**src/rtl/dlf16_sign_issue_if.sv**
```systemverilog
// Request, sign-unit and response signals of the DLFloat16 sign issue stage.
// The stage connects through `slave`; whatever drives requests, models the sign unit and consumes responses uses `master`.
interface dlf16_sign_issue_if #(
  parameter int TAG_W = 4,
  parameter int CNT_W = 16
);
  logic             req_valid;
  logic             req_ready;
  logic [1:0]       req_op;
  logic [15:0]      req_a;
  logic [15:0]      req_b;
  logic [TAG_W-1:0] req_tag;

  logic [15:0]      op_in1;
  logic [15:0]      op_in2;
  logic [1:0]       op_sel;
  logic [15:0]      op_res;

  logic             rsp_valid;
  logic             rsp_ready;
  logic [15:0]      rsp_data;
  logic [TAG_W-1:0] rsp_tag;
  logic             rsp_special;
  logic [CNT_W-1:0] done_cnt;

  modport slave (
    input  req_valid, req_op, req_a, req_b, req_tag, op_res, rsp_ready,
    output req_ready, op_in1, op_in2, op_sel,
           rsp_valid, rsp_data, rsp_tag, rsp_special, done_cnt
  );

  modport master (
    output req_valid, req_op, req_a, req_b, req_tag, op_res, rsp_ready,
    input  req_ready, op_in1, op_in2, op_sel,
           rsp_valid, rsp_data, rsp_tag, rsp_special, done_cnt
  );
endinterface

```
**src/rtl/dlf16_sign_issue.sv**
```systemverilog
// Issue/return stage around the DLFloat16 sign unit.
// There is one operand register (S1) feeding the unit, and a 2-entry in-order response FIFO holds the unit's results.
module dlf16_sign_issue #(
  parameter int TAG_W = 4,
  parameter int CNT_W = 16
) (
  input  logic                clk,
  input  logic                rst,
  input  logic                flush,
  dlf16_sign_issue_if.slave   bus
);

  logic             s1_valid_q, s1_valid_d;
  logic [15:0]      s1_a_q, s1_a_d;
  logic [15:0]      s1_b_q, s1_b_d;
  logic [1:0]       s1_op_q, s1_op_d;
  logic [TAG_W-1:0] s1_tag_q, s1_tag_d;

  logic [15:0]      fifo_data_q [2];
  logic [15:0]      fifo_data_d [2];
  logic [TAG_W-1:0] fifo_tag_q  [2];
  logic [TAG_W-1:0] fifo_tag_d  [2];
  logic [1:0]       fifo_spec_q, fifo_spec_d;
  logic             rd_ptr_q, rd_ptr_d;
  logic             wr_ptr_q, wr_ptr_d;
  logic [1:0]       fifo_count_q, fifo_count_d;
  logic [CNT_W-1:0] done_cnt_q, done_cnt_d;

  logic pop;
  logic s1_move;
  logic req_ready;
  logic accept;
  logic push;
  logic res_special;

  always_comb begin
    pop         = (fifo_count_q != 2'd0) && bus.rsp_ready;
    // A pop in the same cycle frees the slot that a full FIFO needs for S1.
    s1_move     = s1_valid_q && ((fifo_count_q < 2'd2) || pop);
    req_ready   = !flush && (!s1_valid_q || s1_move);
    accept      = bus.req_valid && req_ready;
    push        = s1_move && !flush;
    res_special = (bus.op_res[14:9] == 6'h3F) && (bus.op_res[8:0] == 9'h1FF);
  end

  always_comb begin
    s1_valid_d   = s1_valid_q;
    s1_a_d       = s1_a_q;
    s1_b_d       = s1_b_q;
    s1_op_d      = s1_op_q;
    s1_tag_d     = s1_tag_q;
    fifo_data_d  = fifo_data_q;
    fifo_tag_d   = fifo_tag_q;
    fifo_spec_d  = fifo_spec_q;
    rd_ptr_d     = rd_ptr_q;
    wr_ptr_d     = wr_ptr_q;
    fifo_count_d = fifo_count_q;
    done_cnt_d   = done_cnt_q;

    // Pops count even when a flush discards the rest of the cycle's work.
    if (pop) begin
      done_cnt_d = done_cnt_q + CNT_W'(1);
    end

    if (flush) begin
      s1_valid_d   = 1'b0;
      rd_ptr_d     = 1'b0;
      wr_ptr_d     = 1'b0;
      fifo_count_d = 2'd0;
    end else begin
      if (accept) begin
        s1_valid_d = 1'b1;
        s1_a_d     = bus.req_a;
        s1_b_d     = bus.req_b;
        s1_op_d    = bus.req_op;
        s1_tag_d   = bus.req_tag;
      end else if (s1_move) begin
        s1_valid_d = 1'b0;
      end

      if (push) begin
        fifo_data_d[wr_ptr_q] = bus.op_res;
        fifo_tag_d[wr_ptr_q]  = s1_tag_q;
        fifo_spec_d[wr_ptr_q] = res_special;
        wr_ptr_d              = ~wr_ptr_q;
      end

      if (pop) begin
        rd_ptr_d = ~rd_ptr_q;
      end

      case ({push, pop})
        2'b10:   fifo_count_d = fifo_count_q + 2'd1;
        2'b01:   fifo_count_d = fifo_count_q - 2'd1;
        default: fifo_count_d = fifo_count_q;
      endcase
    end
  end

  always_ff @(posedge clk) begin
    if (rst) begin
      s1_valid_q   <= 1'b0;
      s1_a_q       <= '0;
      s1_b_q       <= '0;
      s1_op_q      <= '0;
      s1_tag_q     <= '0;
      fifo_data_q  <= '{default: '0};
      fifo_tag_q   <= '{default: '0};
      fifo_spec_q  <= '0;
      rd_ptr_q     <= 1'b0;
      wr_ptr_q     <= 1'b0;
      fifo_count_q <= 2'd0;
      done_cnt_q   <= '0;
    end else begin
      s1_valid_q   <= s1_valid_d;
      s1_a_q       <= s1_a_d;
      s1_b_q       <= s1_b_d;
      s1_op_q      <= s1_op_d;
      s1_tag_q     <= s1_tag_d;
      fifo_data_q  <= fifo_data_d;
      fifo_tag_q   <= fifo_tag_d;
      fifo_spec_q  <= fifo_spec_d;
      rd_ptr_q     <= rd_ptr_d;
      wr_ptr_q     <= wr_ptr_d;
      fifo_count_q <= fifo_count_d;
      done_cnt_q   <= done_cnt_d;
    end
  end

  assign bus.req_ready   = req_ready;
  assign bus.op_in1      = s1_a_q;
  assign bus.op_in2      = s1_b_q;
  assign bus.op_sel      = s1_op_q;
  assign bus.rsp_valid   = (fifo_count_q != 2'd0);
  assign bus.rsp_data    = fifo_data_q[rd_ptr_q];
  assign bus.rsp_tag     = fifo_tag_q[rd_ptr_q];
  assign bus.rsp_special = fifo_spec_q[rd_ptr_q];
  assign bus.done_cnt    = done_cnt_q;

endmodule

```
**src/flat_wrapper.sv**
```systemverilog
// flat-port wrapper written by rule: the top's interface ports become plain ports
module dlf16_sign_issue_flat 
#(
  parameter int TAG_W = 4,
  parameter int CNT_W = 16
)
  (clk, rst, flush, bus_req_valid, bus_req_op, bus_req_a, bus_req_b, bus_req_tag, bus_op_res, bus_rsp_ready, bus_req_ready, bus_op_in1, bus_op_in2, bus_op_sel, bus_rsp_valid, bus_rsp_data, bus_rsp_tag, bus_rsp_special, bus_done_cnt);
  dlf16_sign_issue_if #(.TAG_W(TAG_W), .CNT_W(CNT_W)) bus_i ();
  input  logic clk;
  input  logic rst;
  input  logic flush;
  input wire logic [$bits(bus_i.req_valid)-1:0] bus_req_valid;
  input wire logic [$bits(bus_i.req_op)-1:0] bus_req_op;
  input wire logic [$bits(bus_i.req_a)-1:0] bus_req_a;
  input wire logic [$bits(bus_i.req_b)-1:0] bus_req_b;
  input wire logic [$bits(bus_i.req_tag)-1:0] bus_req_tag;
  input wire logic [$bits(bus_i.op_res)-1:0] bus_op_res;
  input wire logic [$bits(bus_i.rsp_ready)-1:0] bus_rsp_ready;
  output wire logic [$bits(bus_i.req_ready)-1:0] bus_req_ready;
  output wire logic [$bits(bus_i.op_in1)-1:0] bus_op_in1;
  output wire logic [$bits(bus_i.op_in2)-1:0] bus_op_in2;
  output wire logic [$bits(bus_i.op_sel)-1:0] bus_op_sel;
  output wire logic [$bits(bus_i.rsp_valid)-1:0] bus_rsp_valid;
  output wire logic [$bits(bus_i.rsp_data)-1:0] bus_rsp_data;
  output wire logic [$bits(bus_i.rsp_tag)-1:0] bus_rsp_tag;
  output wire logic [$bits(bus_i.rsp_special)-1:0] bus_rsp_special;
  output wire logic [$bits(bus_i.done_cnt)-1:0] bus_done_cnt;
  assign bus_i.req_valid = bus_req_valid;
  assign bus_i.req_op = bus_req_op;
  assign bus_i.req_a = bus_req_a;
  assign bus_i.req_b = bus_req_b;
  assign bus_i.req_tag = bus_req_tag;
  assign bus_i.op_res = bus_op_res;
  assign bus_i.rsp_ready = bus_rsp_ready;
  assign bus_req_ready = bus_i.req_ready;
  assign bus_op_in1 = bus_i.op_in1;
  assign bus_op_in2 = bus_i.op_in2;
  assign bus_op_sel = bus_i.op_sel;
  assign bus_rsp_valid = bus_i.rsp_valid;
  assign bus_rsp_data = bus_i.rsp_data;
  assign bus_rsp_tag = bus_i.rsp_tag;
  assign bus_rsp_special = bus_i.rsp_special;
  assign bus_done_cnt = bus_i.done_cnt;
  dlf16_sign_issue #(.TAG_W(TAG_W), .CNT_W(CNT_W)) u_core (.clk(clk), .rst(rst), .flush(flush), .bus(bus_i));
endmodule
```
**config.mk**
```make
export PLATFORM = asap7
export DESIGN_NAME = dlf16_sign_issue_flat
export DESIGN_NICKNAME = d
export VERILOG_FILES = /design/src/rtl/dlf16_sign_issue_if.sv /design/src/rtl/dlf16_sign_issue.sv /design/src/flat_wrapper.sv
export SDC_FILE = /design/constraint.sdc
export NUM_CORES = 1
export LEC_CHECK = 0
export BUFFER_PORTS_ARGS = -buffer_cell BUFx2_ASAP7_75t_R
export CELL_PAD_IN_SITES_DETAIL_PLACEMENT = 1
export CELL_PAD_IN_SITES_GLOBAL_PLACEMENT = 1
export CORE_MARGIN = 1
export CORE_UTILIZATION = 45
export CORNER = BC
export DETAILED_ROUTE_END_ITERATION = 16
export PLACE_DENSITY = 0.9
export SLEW_MARGIN = 10
export SYNTH_ARGS = -nofsm -noshare
export SYNTH_HDL_FRONTEND = slang
export SYNTH_SLANG_ARGS = --single-unit
```
**constraint.sdc**
```tcl
# times in ps, capacitances in fF
create_clock -name clk -period 310 [get_ports clk]
set_input_delay 31 -clock clk [delete_from_list [all_inputs] [get_ports clk]]
set_output_delay 31 -clock clk [all_outputs]
set_load 2 [all_outputs]
```
**asap7_excerpts/config.mk**
```make
# Some lines of asap7/config.mk
# A value set with ?= is a default, which the design's own settings replace.
export DONT_USE_CELLS          = *x1p*_ASAP7* *xp*_ASAP7*
export DONT_USE_CELLS          += SDF* ICG*
export IO_PLACER_H             ?= M4
export IO_PLACER_V             ?= M5
export MIN_ROUTING_LAYER       ?= M2
export MIN_CLK_ROUTING_LAYER   ?= M4
export MAX_ROUTING_LAYER       ?= M7
```
**asap7_excerpts/tech.lef**
```lef
# Some lines of asap7/lef/asap7_tech_1x_201209.lef
LAYER M1
  TYPE ROUTING ;
  DIRECTION VERTICAL ;
  PITCH 0.036 ;
  WIDTH 0.018 ;
END M1
LAYER M2
  TYPE ROUTING ;
  DIRECTION HORIZONTAL ;
  WIDTH 0.018 ;
  PITCH 0.045 0.036 ;
END M2
LAYER M3
  TYPE ROUTING ;
  DIRECTION VERTICAL ;
  PITCH 0.036 ;
  WIDTH 0.018 ;
END M3
LAYER M4
  TYPE ROUTING ;
  DIRECTION HORIZONTAL ;
  PITCH 0.048 ;
  WIDTH 0.024 ;
END M4
LAYER M5
  TYPE ROUTING ;
  DIRECTION VERTICAL ;
  PITCH 0.048 ;
  WIDTH 0.024 ;
END M5
LAYER M6
  TYPE ROUTING ;
  DIRECTION HORIZONTAL ;
  PITCH 0.064 ;
  WIDTH 0.032 ;
END M6
LAYER M7
  TYPE ROUTING ;
  DIRECTION VERTICAL ;
  PITCH 0.064 ;
  WIDTH 0.032 ;
  TYPE ROUTING ;
  DIRECTION VERTICAL ;
END M7
# Some lines of asap7/lef/asap7sc7p5t_28_R_1x_220121a.lef
SITE asap7sc7p5t
  CLASS CORE ;
  SIZE 0.054 BY 0.270 ;
END asap7sc7p5t
```
**asap7_excerpts/setRC.tcl**
```tcl
# Some lines of asap7/setRC.tcl
# Resistance in kohm and capacitance in fF, per um of wire. Final timing uses extracted values instead.
set_layer_rc -layer M2 -resistance 4.62311E-02 -capacitance 1.84542E-01
set_layer_rc -layer M3 -resistance 3.63251E-02 -capacitance 1.53955E-01
set_layer_rc -layer M4 -resistance 2.03083E-02 -capacitance 1.89434E-01
set_layer_rc -layer M5 -resistance 1.93005E-02 -capacitance 1.71593E-01
set_layer_rc -layer M6 -resistance 1.18619E-02 -capacitance 1.76146E-01
set_layer_rc -layer M7 -resistance 1.25311E-02 -capacitance 1.47030E-01
set_wire_rc -signal -resistance 3.23151E-02 -capacitance 1.73323E-01
set_wire_rc -clock -resistance 5.13971E-02 -capacitance 1.44549E-01
```
**asap7_excerpts/cells.lib**
```liberty
/* An excerpt, not the whole library; the values are those that the flow read. It holds, for a
   selection of cell families, the type with the most instances after synthesis. Some cells of the
   worst setup path after synthesis are included. Some of that path's arcs have their delay table,
   with only the index points near the path's slews and loads. Further tables are examples, with
   their first few index points only. Units and nominal conditions, the same in each file, are given
   once. Other cells, attributes and tables are omitted. */
/* asap7/lib/NLDM/asap7sc7p5t_INVBUF_RVT_FF_nldm_220122.lib.gz */
library (asap7sc7p5t_INVBUF_RVT_FF_nldm_211120) {
  delay_model : table_lookup;
  capacitive_load_unit (1,ff);
  leakage_power_unit : "1pW";
  time_unit : "1ps";
  voltage_unit : "1V";
  input_threshold_pct_fall : 50;
  input_threshold_pct_rise : 50;
  nom_temperature : 0;
  nom_voltage : 0.77;
  output_threshold_pct_fall : 50;
  output_threshold_pct_rise : 50;
  slew_lower_threshold_pct_fall : 10;
  slew_lower_threshold_pct_rise : 10;
  slew_upper_threshold_pct_fall : 90;
  slew_upper_threshold_pct_rise : 90;
  operating_conditions (PVT_0P77V_0C) {
    process : 1;
    temperature : 0;
    voltage : 0.77;
  }
  cell (INVx1_ASAP7_75t_R) {
    area : 0.04374;
    leakage_power () {
      value : 32.6162;
    }
    pin (Y) {
      direction : output;
      function : "!A";
      max_capacitance : 46.08;
    }
    pin (A) {
      direction : input;
      capacitance : 0.683716;
    }
  }
}
/* asap7/lib/NLDM/asap7sc7p5t_OA_RVT_FF_nldm_211120.lib.gz */
library (asap7sc7p5t_OA_RVT_FF_nldm_211120) {
  lu_table_template (delay_template_7x7_x1) {
    variable_1 : input_net_transition;
    variable_2 : total_output_net_capacitance;
  }
  cell (OA211x2_ASAP7_75t_R) {
    area : 0.11664;
    leakage_power () {
      value : 109.87;
    }
    pin (Y) {
      direction : output;
      function : "(A1 * B * C) + (A2 * B * C)";
      max_capacitance : 92.16;
    }
    pin (A1) {
      direction : input;
      capacitance : 0.541166;
    }
    pin (A2) {
      direction : input;
      capacitance : 0.570419;
    }
    pin (B) {
      direction : input;
      capacitance : 0.437017;
    }
    pin (C) {
      direction : input;
      capacitance : 0.447261;
    }
  }
  cell (OAI21x1_ASAP7_75t_R) {
    area : 0.11664;
    pin (Y) {
      direction : output;
      function : "(!A1 * !A2) + (!B)";
      max_capacitance : 46.08;
      timing () {
        related_pin : "A2";
        timing_sense : negative_unate;
        timing_type : combinational;
        cell_rise (delay_template_7x7_x1) {
          index_1 ("10, 20, 40");
          index_2 ("0.72, 1.44");
          values ( \
            "8.79694, 10.7015", \
            "10.6223, 12.7978", \
            "13.2696, 15.9262" \
          );
        }
      }
    }
    pin (A1) {
      direction : input;
      capacitance : 1.23921;
    }
    pin (A2) {
      direction : input;
      capacitance : 1.07892;
    }
    pin (B) {
      direction : input;
      capacitance : 1.37889;
    }
  }
}
/* asap7/lib/NLDM/asap7sc7p5t_SIMPLE_RVT_FF_nldm_211120.lib.gz */
library (asap7sc7p5t_SIMPLE_RVT_FF_nldm_250407) {
  lu_table_template (delay_template_7x7) {
    variable_1 : input_net_transition;
    variable_2 : total_output_net_capacitance;
  }
  cell (AND3x2_ASAP7_75t_R) {
    area : 0.10206;
    pin (Y) {
      direction : output;
      function : "(A * B * C)";
      max_capacitance : 92.16;
      timing () {
        related_pin : "C";
        timing_sense : positive_unate;
        timing_type : combinational;
        cell_rise (delay_template_7x7) {
          index_1 ("5, 10, 20, 40");
          index_2 ("1.44, 2.88, 5.76");
          values ( \
            "20.8595, 23.7911, 28.6501", \
            "21.5565, 24.4839, 29.3456", \
            "22.8341, 25.763, 30.6164", \
            "24.8464, 27.8319, 32.7705" \
          );
        }
      }
    }
    pin (A) {
      direction : input;
      capacitance : 0.654126;
    }
    pin (B) {
      direction : input;
      capacitance : 0.612335;
    }
    pin (C) {
      direction : input;
      capacitance : 0.645518;
    }
  }
  cell (OR5x1_ASAP7_75t_R) {
    area : 0.11664;
    pin (Y) {
      direction : output;
      function : "(A) + (B) + (C) + (D) + (E)";
      max_capacitance : 46.08;
      timing () {
        related_pin : "E";
        timing_sense : positive_unate;
        timing_type : combinational;
        cell_fall (delay_template_7x7) {
          index_1 ("10, 20, 40");
          index_2 ("2.88, 5.76, 11.52");
          values ( \
            "40.6736, 49.1681, 63.9006", \
            "42.1233, 50.6051, 65.3382", \
            "44.5211, 53.0345, 67.7755" \
          );
        }
      }
    }
    pin (A) {
      direction : input;
      capacitance : 0.56734;
    }
    pin (B) {
      direction : input;
      capacitance : 0.522478;
    }
    pin (C) {
      direction : input;
      capacitance : 0.520474;
    }
    pin (D) {
      direction : input;
      capacitance : 0.52088;
    }
    pin (E) {
      direction : input;
      capacitance : 0.561649;
    }
  }
}
/* asap7/lib/NLDM/asap7sc7p5t_SEQ_RVT_FF_nldm_220123.lib */
library (asap7sc7p5t_SEQ_RVT_FF_nldm_220123) {
  lu_table_template (delay_template_7x7) {
    variable_1 : input_net_transition;
    variable_2 : total_output_net_capacitance;
  }
  power_lut_template (passive_power_template_7x1) {
    variable_1 : input_transition_time;
  }
  cell (DFFHQNx1_ASAP7_75t_R) {
    area : 0.2916;
    leakage_power () {
      value : 150.698;
    }
    pin (QN) {
      direction : output;
      function : "IQN";
      max_capacitance : 46.08;
      timing () {
        related_pin : "CLK";
        timing_sense : non_unate;
        timing_type : rising_edge;
        cell_fall (delay_template_7x7) {
          index_1 ("5, 10, 20");
          index_2 ("2.88, 5.76");
          values ( \
            "41.5655, 50.4255", \
            "43.095, 51.954", \
            "45.8049, 54.6668" \
          );
        }
      }
    }
    pin (CLK) {
      direction : input;
      capacitance : 0.52201;
      internal_power () {
        when : "(!D * !QN)";
        fall_power (passive_power_template_7x1) {
          index_1 ("5, 10, 20");
          values ( \
            "0.729938, 0.724046, 0.718802" \
          );
        }
      }
    }
    pin (D) {
      direction : input;
      capacitance : 0.62135;
    }
    ff (IQN,IQNN) {
      clocked_on : "CLK";
      next_state : "!D";
    }
  }
}
```
After elaboration in Yosys (flattened, before gate mapping)
Cells that the tools add are included.
W data, S select, Z words.
{"block": "word_totals", "word_cells": 71, "inputBits": 59, "out_inout_bits": 73, "register_bits": 101}
{"block": "op_classes", "reduce_logical": 18, "mux": 20, "magnitude_cmp": 7, "addsub": 3, "eq_ne": 4, "bitwise_logic": 5}
{"op": "$mux W16", "count": 4}
{"op": "$bwmux W32", "count": 1}
{"op": "$add A16 B1 Y16 const B", "count": 1}
{"op": "$demux W16 S1", "count": 1}
{"op": "$mux W4", "count": 4}
{"op": "$eq A9 B9 Y1 const B", "count": 1}
{"op": "$bwmux W8", "count": 1}
{"op": "$logic_and A1 B1 Y1", "count": 8}
{"op": "$eq A6 B6 Y1 const B", "count": 1}
{"op": "$reduce_bool A2 Y1", "count": 3}
{"op": "$mux W1", "count": 5}
{"op": "$demux W4 S1", "count": 1}
{"op": "$ge A2 B2 Y1 const B", "count": 2}
{"op": "$lt A1 B2 Y1 const B", "count": 2}
{"op": "$not A1 Y2", "count": 2}
{"op": "$pmux W2 S2", "count": 1}
{"op": "$reduce_and A2 Y1", "count": 2}
{"op": "$not A1 Y1", "count": 3}
{"op": "$add A2 B1 Y2 const B", "count": 1}
{"op": "$bwmux W2", "count": 1}
{"op": "$eq A2 B1 Y1 const B", "count": 1}
{"op": "$eq A2 B2 Y1 const B", "count": 1}
{"op": "$logic_not A1 Y1", "count": 2}
{"op": "$logic_or A1 B1 Y1", "count": 2}
{"op": "other kinds (6)", "count": 6}

Depth between registers and ports, before layout
{"block": "depth", "ltp_word": 8, "ltp_mapped": 8, "mapped_depth_nobuf": 5}

Least setup slack after synthesis
OpenSTA, ideal clock, no wires.
{"block": "synth_timing", "path_type": "register -> register", "start": "reg u_core.done_cnt_q[5], in the netlist u_core.bus.done_cnt[5]", "end": "reg u_core.done_cnt_q[15], in the netlist u_core.bus.done_cnt[15]", "path_buffers": 0, "required_time_ps": 294.8, "path_slack_ps": 109.8, "arrival_ps": 185.0, "period_less_slack_ps": 200.2, "stages_incl_launch_ff": 6, "setup_ps": 15.2, "cell_sequence": "DFFHQNx1 > OR3x2 > OR4x1 > OR5x1 > OAI21x1 > AND3x2"}
{"block": "synth_between", "elab_chain_len": 1}
{"element": "start: declaration", "line_no": "dlf16_sign_issue.sv:27", "rtl": "logic [CNT_W-1:0] done_cnt_q, done_cnt_d;"}
{"element": "start signal: assignment", "line_no": "dlf16_sign_issue.sv:126", "rtl": "done_cnt_q <= done_cnt_d;"}
{"element": "$add A16 B1 Y16", "line_no": "dlf16_sign_issue.sv:62", "rtl": "done_cnt_d = done_cnt_q + CNT_W'(1);"}
Every way passes these cells.
A chain may end at the register's enable or synchronous reset.

Worst setup path after layout
{"block": "layout_timing", "start": "reg u_core.fifo_count_q[1]", "end": "out bus_req_ready"}
{"block": "layout_between", "elab_chain_len": 6, "word_cells_on_any_way": 7, "cone_classes": "order compare (1); reduce/logical (6)"}
{"element": "start: declaration", "line_no": "dlf16_sign_issue.sv:26", "rtl": "logic [1:0] fifo_count_q, fifo_count_d;"}
{"element": "start signal: assignment", "line_no": "dlf16_sign_issue.sv:125", "rtl": "fifo_count_q <= fifo_count_d;"}
{"element": "parallel branches: the longest is 2 deep, another holds $lt A2 B2 Y1"}
{"element": "$logic_or A1 B1 Y1 *", "line_no": "dlf16_sign_issue.sv:39", "rtl": "s1_move = s1_valid_q && ((fifo_count_q < 2'd2) || pop);"}
{"element": "$logic_and A1 B1 Y1 *", "line_no": "dlf16_sign_issue.sv:39"}
{"element": "$logic_or A1 B1 Y1 *", "line_no": "dlf16_sign_issue.sv:40", "rtl": "req_ready = !flush && (!s1_valid_q || s1_move);"}
{"element": "$logic_and A1 B1 Y1 *", "line_no": "dlf16_sign_issue.sv:40"}
{"element": "end: declaration", "line_no": "flat_wrapper.sv:19", "rtl": "output wire logic [$bits(bus_i.req_ready)-1:0] bus_req_ready;"}
Every way passes the cells marked *.

Cells and area after synthesis, for the excerpt's cell types
{"cell": "DFFHQNx1", "count": 101, "area_um2": 29.452}
{"cell": "OA211x2", "count": 82, "area_um2": 9.564}
{"cell": "INVx1", "count": 81, "area_um2": 3.543}
{"cell": "OAI21x1", "count": 7, "area_um2": 0.816}
{"cell": "AND3x2", "count": 2, "area_um2": 0.204}
{"cell": "OR5x1", "count": 1, "area_um2": 0.117}
{"cell": "other types (22)", "count": 225, "area_um2": 20.602}
{"cell": "all cells", "count": 499, "area_um2": 64.298}

Cell delays on the worst setup path before layout
OpenSTA, ideal clock, no wires.
{"block": "synth_path_start", "path_type": "register -> register", "launch_clk_at_ps": 0.0}
{"cell": "DFFHQNx1", "pins": "CLK to QN", "edges": "rise to fall", "input_transition_ps": 0.0, "output_load_fF": 3.87, "arc_delay_ps": 43.1, "out_arrival_ps": 43.1}
{"cell": "OR3x2", "pins": "A to Y", "edges": "fall to fall", "input_transition_ps": 29.4, "output_load_fF": 2.98, "arc_delay_ps": 32.5, "out_arrival_ps": 75.5}
{"cell": "OR4x1", "pins": "D to Y", "edges": "fall to fall", "input_transition_ps": 14.5, "output_load_fF": 2.92, "arc_delay_ps": 34.6, "out_arrival_ps": 110.2}
{"cell": "OR5x1", "pins": "E to Y", "edges": "fall to fall", "input_transition_ps": 21.2, "output_load_fF": 3.24, "arc_delay_ps": 43.3, "out_arrival_ps": 153.5}
{"cell": "OAI21x1", "pins": "A2 to Y", "edges": "fall to rise", "input_transition_ps": 24.5, "output_load_fF": 0.65, "arc_delay_ps": 11.0, "out_arrival_ps": 164.5}
{"cell": "AND3x2", "pins": "C to Y", "edges": "rise to rise", "input_transition_ps": 14.8, "output_load_fF": 0.62, "arc_delay_ps": 20.5, "out_arrival_ps": 185.0}
{"block": "synth_capture", "arrival_ps": 185.0, "required_time_ps": 294.8, "path_slack_ps": 109.8}

==> run summary <==
The net count after synthesis is 558. After detailed routing, the number of vias per cell comes to 6.81. The number of buffers created by CTS came out at 9. The share of synthesized cell area in and, or, nand and nor gates came out at 0.164. The clock passes through at most 2 buffers. Setup repair after global routing left no endpoint under its margin. The clock sink count is 101.

The first-pass GRT wire length is 2410 um. The number of placement rows came out at 43. The share of synthesized registers carrying an async set or reset is 0.

Of all nets on the critical path, the largest fanout is 39. The number of global-route vias before repair came to 4832. For this run, the number of Yosys warnings is 1. The starting DRC count in detailed routing came out at 150.

The M4 wire length came out at 158 um. The fraction of synthesized cell area taken by the top area cell type is 0.458. For this run, the leading register cell type out of synthesis is DFFHQNx1_ASAP7_75t_R. The post-layout net count came out at 706.

The number of design rule violations left after detail routing is 0. The switching power came out at 0.231 mW. The timing-limited maximum frequency came out at 3.84 GHz.

Across the routed clock network, the largest skew measured is 3.45 ps. Traced cell by cell, the critical path runs through NOR2x1 -> AND2x2 -> NOR2x1 -> BUFx3 -> BUFx2. The tree is rooted in a BUFx4_ASAP7_75t_R. The worst setup path is captured at an output port. The total detailed-routing wirelength came out at 1570 um. The top cell type by total area after synthesis is DFFHQNx1_ASAP7_75t_R.

Adding up every negative setup slack in the final design gives 0 ps. Summing all flip-flop and latch instances after layout gives 29.5 sq um. The post-layout minimum cycle time came out at 260 ps.

The share of cells above drive strength 1 came out at 0.496. The clock group share of total power came out at 0.300. The instance count after placement with tap cells included is 682. The number of nets still failing antenna checks after routing came out at 0. For the worst setup path, the data required time is 279 ps.

The average footprint of a synthesized cell is 0.129 sq um. The clock insertion delay at the later pin of the skew report is 49 ps. The register bit total from synthesis is 101.

The peak per-stage delay on the critical path came out at 60 ps. The headroom to the max-slew limit came out at 0.399. The number of port buffers came out at 131. The global route total overflow came out at 0. For this run, the register share of the synthesized area comes to 0.458. The number of failing setup endpoints in the final timing report is 0. The detailed-placement wirelength estimate came out at 1010 um.

The total via count in the routed design came out at 5017. The logic gate share of total power is 0.148. The type of the worst setup path is register to output port.

By area the synthesized netlist is led by DFFHQNx1_ASAP7_75t_R 46%, OA211x2_ASAP7_75t_R 15%, NAND2x1_ASAP7_75t_R 6.5%. The vertical die dimension came out at 14.0 um. The actual slew at the worst max-slew pin came out at 192 ps. The cell-internal power came out at 0.705 mW.

Of the available clock period, the critical path in the final layout requires 0.840. The share of total power dissipated in sequential elements is 0.552. Clock-pin slew was measured on the worst setup and hold paths at 21 ps. Counting instances in the post-synthesis netlist gives the leading cell types as 101 x DFFHQNx1_ASAP7_75t_R, 82 x OA211x2_ASAP7_75t_R, 81 x INVx1_ASAP7_75t_R. 0 antenna diodes ended up in the layout. The maximum level of the CTS H-tree is 3. Hold is met by 3.40 ps.

The fraction of power spent switching nets came out at 0.247. In this run the worst hold path is classified as input port to register. The leakage power of the design is 49.2 nW. The number of fillers in the final layout is 1051. From synthesis to final layout, the design area changed by 22.0%. Of the total synthesized cell area, the portion taken by full adders, half adders and majority gates is 0. The die footprint came out at 195 sq um. TritonCTS built the clock tree. By instance count, the cell type seen most on the critical path is NOR2x1_ASAP7_75t_R. Summing all multi-input logic gate instances after layout gives 28.2 sq um. The core box area is 138 sq um.

The worst setup path is launched from a register. The initial core utilization came out at 0.466. The top-level I/O count came out at 132. The cell area power density is 11900 nW/um^2. For this run, the total global-route usage over all layers was measured as 0.0965.

The count of pins over their slew limit came out at 0. The floorplan die width came out at 14.0 um. The routability congestion estimate from global placement is 0.537. After detailed routing, the average wire length per cell comes to 2.12 um. The cell with the largest stage delay on the worst path is DFFHQNx1_ASAP7_75t_R. The final-report hold violation count is 0.

In this run the cell area of the synthesized design comes to 64.3 sq um. The max-cap violation count is 0. The sum of routed wire segments on M2 came out at 550 um.

The synthesized instance count is 499. The number of cells in the finished layout apart from fillers is 737. The detailed-router iteration count before antenna repair came out at 4.

The pin count of the biggest net entering global routing came out at 56. The data arrival time of the critical path came out at 229 ps. The wire length on M3 is 775 um. The xor-xnor portion of the synthesized cell area is 0.0177.

The post-synthesis cell type count came out at 28. Measured on the finished design, the core utilization comes to 0.569. IR analysis of the VDD net gives a maximum drop of 0.00443 V. The flow ran to the end, and the final reports show no timing, DRC or antenna violations. The compound-gate portion of the synthesized area is 0.256. By area, the combinational part of the netlist is dominated by compound AO/OA/AOI/OAI gates. Among all cell types in the netlist, the one instantiated most often is DFFHQNx1_ASAP7_75t_R.
==> registers in the layout, summed over array words and instances, names as in the netlist <==
| name | cells |
|---|---|
| u_core.fifo_spec_q | 2 |
| u_core.fifo_count_q | 2 |
| u_core.rd_ptr_q | 1 |
| u_core.bus.op_in1 | 16 |
| u_core.fifo_data_q | 32 |
| u_core.bus.op_sel | 2 |
| u_core.bus.op_in2 | 16 |
| u_core.s1_tag_q | 4 |
| u_core.fifo_tag_q | 8 |
| u_core.bus.done_cnt | 16 |
| u_core.s1_valid_q | 1 |
| u_core.wr_ptr_q | 1 |
==> per-layer routing <==
layer  share of wire  GRT usage  up-vias
M7                 0          0        -
M6                 0          0        0
M5             0.052     0.0388        0
M4              0.10     0.0425       81
M3              0.49      0.193      304
M2              0.35      0.198     2661
M1                 -          -     1971
==> cell usage in the layout (no fill, tap or decap), types with 2 or more instances in the layout <==
| cell type | n |
|---|---|
| XNOR2x2_ASAP7_75t_R | 6 |
| DFFHQNx1_ASAP7_75t_R | 101 |
| BUFx4_ASAP7_75t_R | 9 |
| OAI21x1_ASAP7_75t_R | 7 |
| OR4x2_ASAP7_75t_R | 2 |
| BUFx4f_ASAP7_75t_R | 3 |
| AO21x1_ASAP7_75t_R | 40 |
| BUFx6f_ASAP7_75t_R | 2 |
| NOR2x1_ASAP7_75t_R | 5 |
| AND4x1_ASAP7_75t_R | 2 |
| AND5x1_ASAP7_75t_R | 2 |
| AOI21x1_ASAP7_75t_R | 2 |
| AND2x2_ASAP7_75t_R | 7 |
| OR4x1_ASAP7_75t_R | 3 |
| OA211x2_ASAP7_75t_R | 82 |
| NAND2x1_ASAP7_75t_R | 48 |
| OA21x2_ASAP7_75t_R | 23 |
| BUFx3_ASAP7_75t_R | 4 |
| INVx1_ASAP7_75t_R | 80 |
| AND3x2_ASAP7_75t_R | 2 |
| BUFx2_ASAP7_75t_R | 173 |
| AND3x1_ASAP7_75t_R | 9 |
| OR2x2_ASAP7_75t_R | 4 |
| OR3x1_ASAP7_75t_R | 27 |
==> worst paths after layout <==
path | from | end | slack [ps] | cells after the start
worst max-delay path | u_core.fifo_count_q[1] | bus_req_ready | 50 | 5
worst min-delay path | bus_op_res[3] | u_core.fifo_data_q[19] | 3 | 2
worst max register to register | u_core.fifo_count_q[1] | u_core.fifo_tag_q[6] | 54 | 5
worst min register to register | u_core.bus.done_cnt[15] | u_core.bus.done_cnt[15] | 49 | 2
==> metrics by stage <==
step	total power, mW	worst slack, ps	cell area [sq um]
global placement	0.658	62.1	73.9
floorplan	0.619	110	64.3
CTS	0.932	49.8	77.9
detailed placement	0.661	53.7	73.9
finish	0.936	49.5	78.4
global route	0.957	37.3	78.4
==> critical path: cells and delay by family, from the launching register on <==
kind	cells	cell delay, ps
buffers and inverters	2	65
AND/OR/NAND/NOR	3	49
flip-flops	1	60
==> power by group through the flow <==
stage / Clock [mW] / Combinational [mW] / Sequential, mW
6_report: 0.281 / 0.139 / 0.516
5_1_grt: 0.295 / 0.145 / 0.517
4_1_cts: 0.281 / 0.135 / 0.516
3_5_place_dp: 0 / 0.125 / 0.535
3_3_place_gp: 0 / 0.123 / 0.535
2_1_floorplan: 0 / 0.0841 / 0.534
==> cell type report <==
type | count | area share
Clock buffer | 15 | 0.0210
Inverter | 81 | 0.0454
Multi-Input combinational cell | 277 | 0.359
Sequential cell | 101 | 0.375
Tap cell | 86 | 0.0320
Timing Repair Buffer | 177 | 0.167
==> kinds of logic after synthesis <==
logic type | after synthesis
buf+inv | 121
compound gates | 154
xor+xnor | 7
simple gates | 116
flops | 101
==> timing repair <==
item / CTS / global route
setup buffers: 0 / 0
gates resized for setup: 0 / 0
endpoints found under the hold margin: 32 / 8
hold buffers: 32 / 8
No activity file was read; power rests on OpenSTA's default activity.
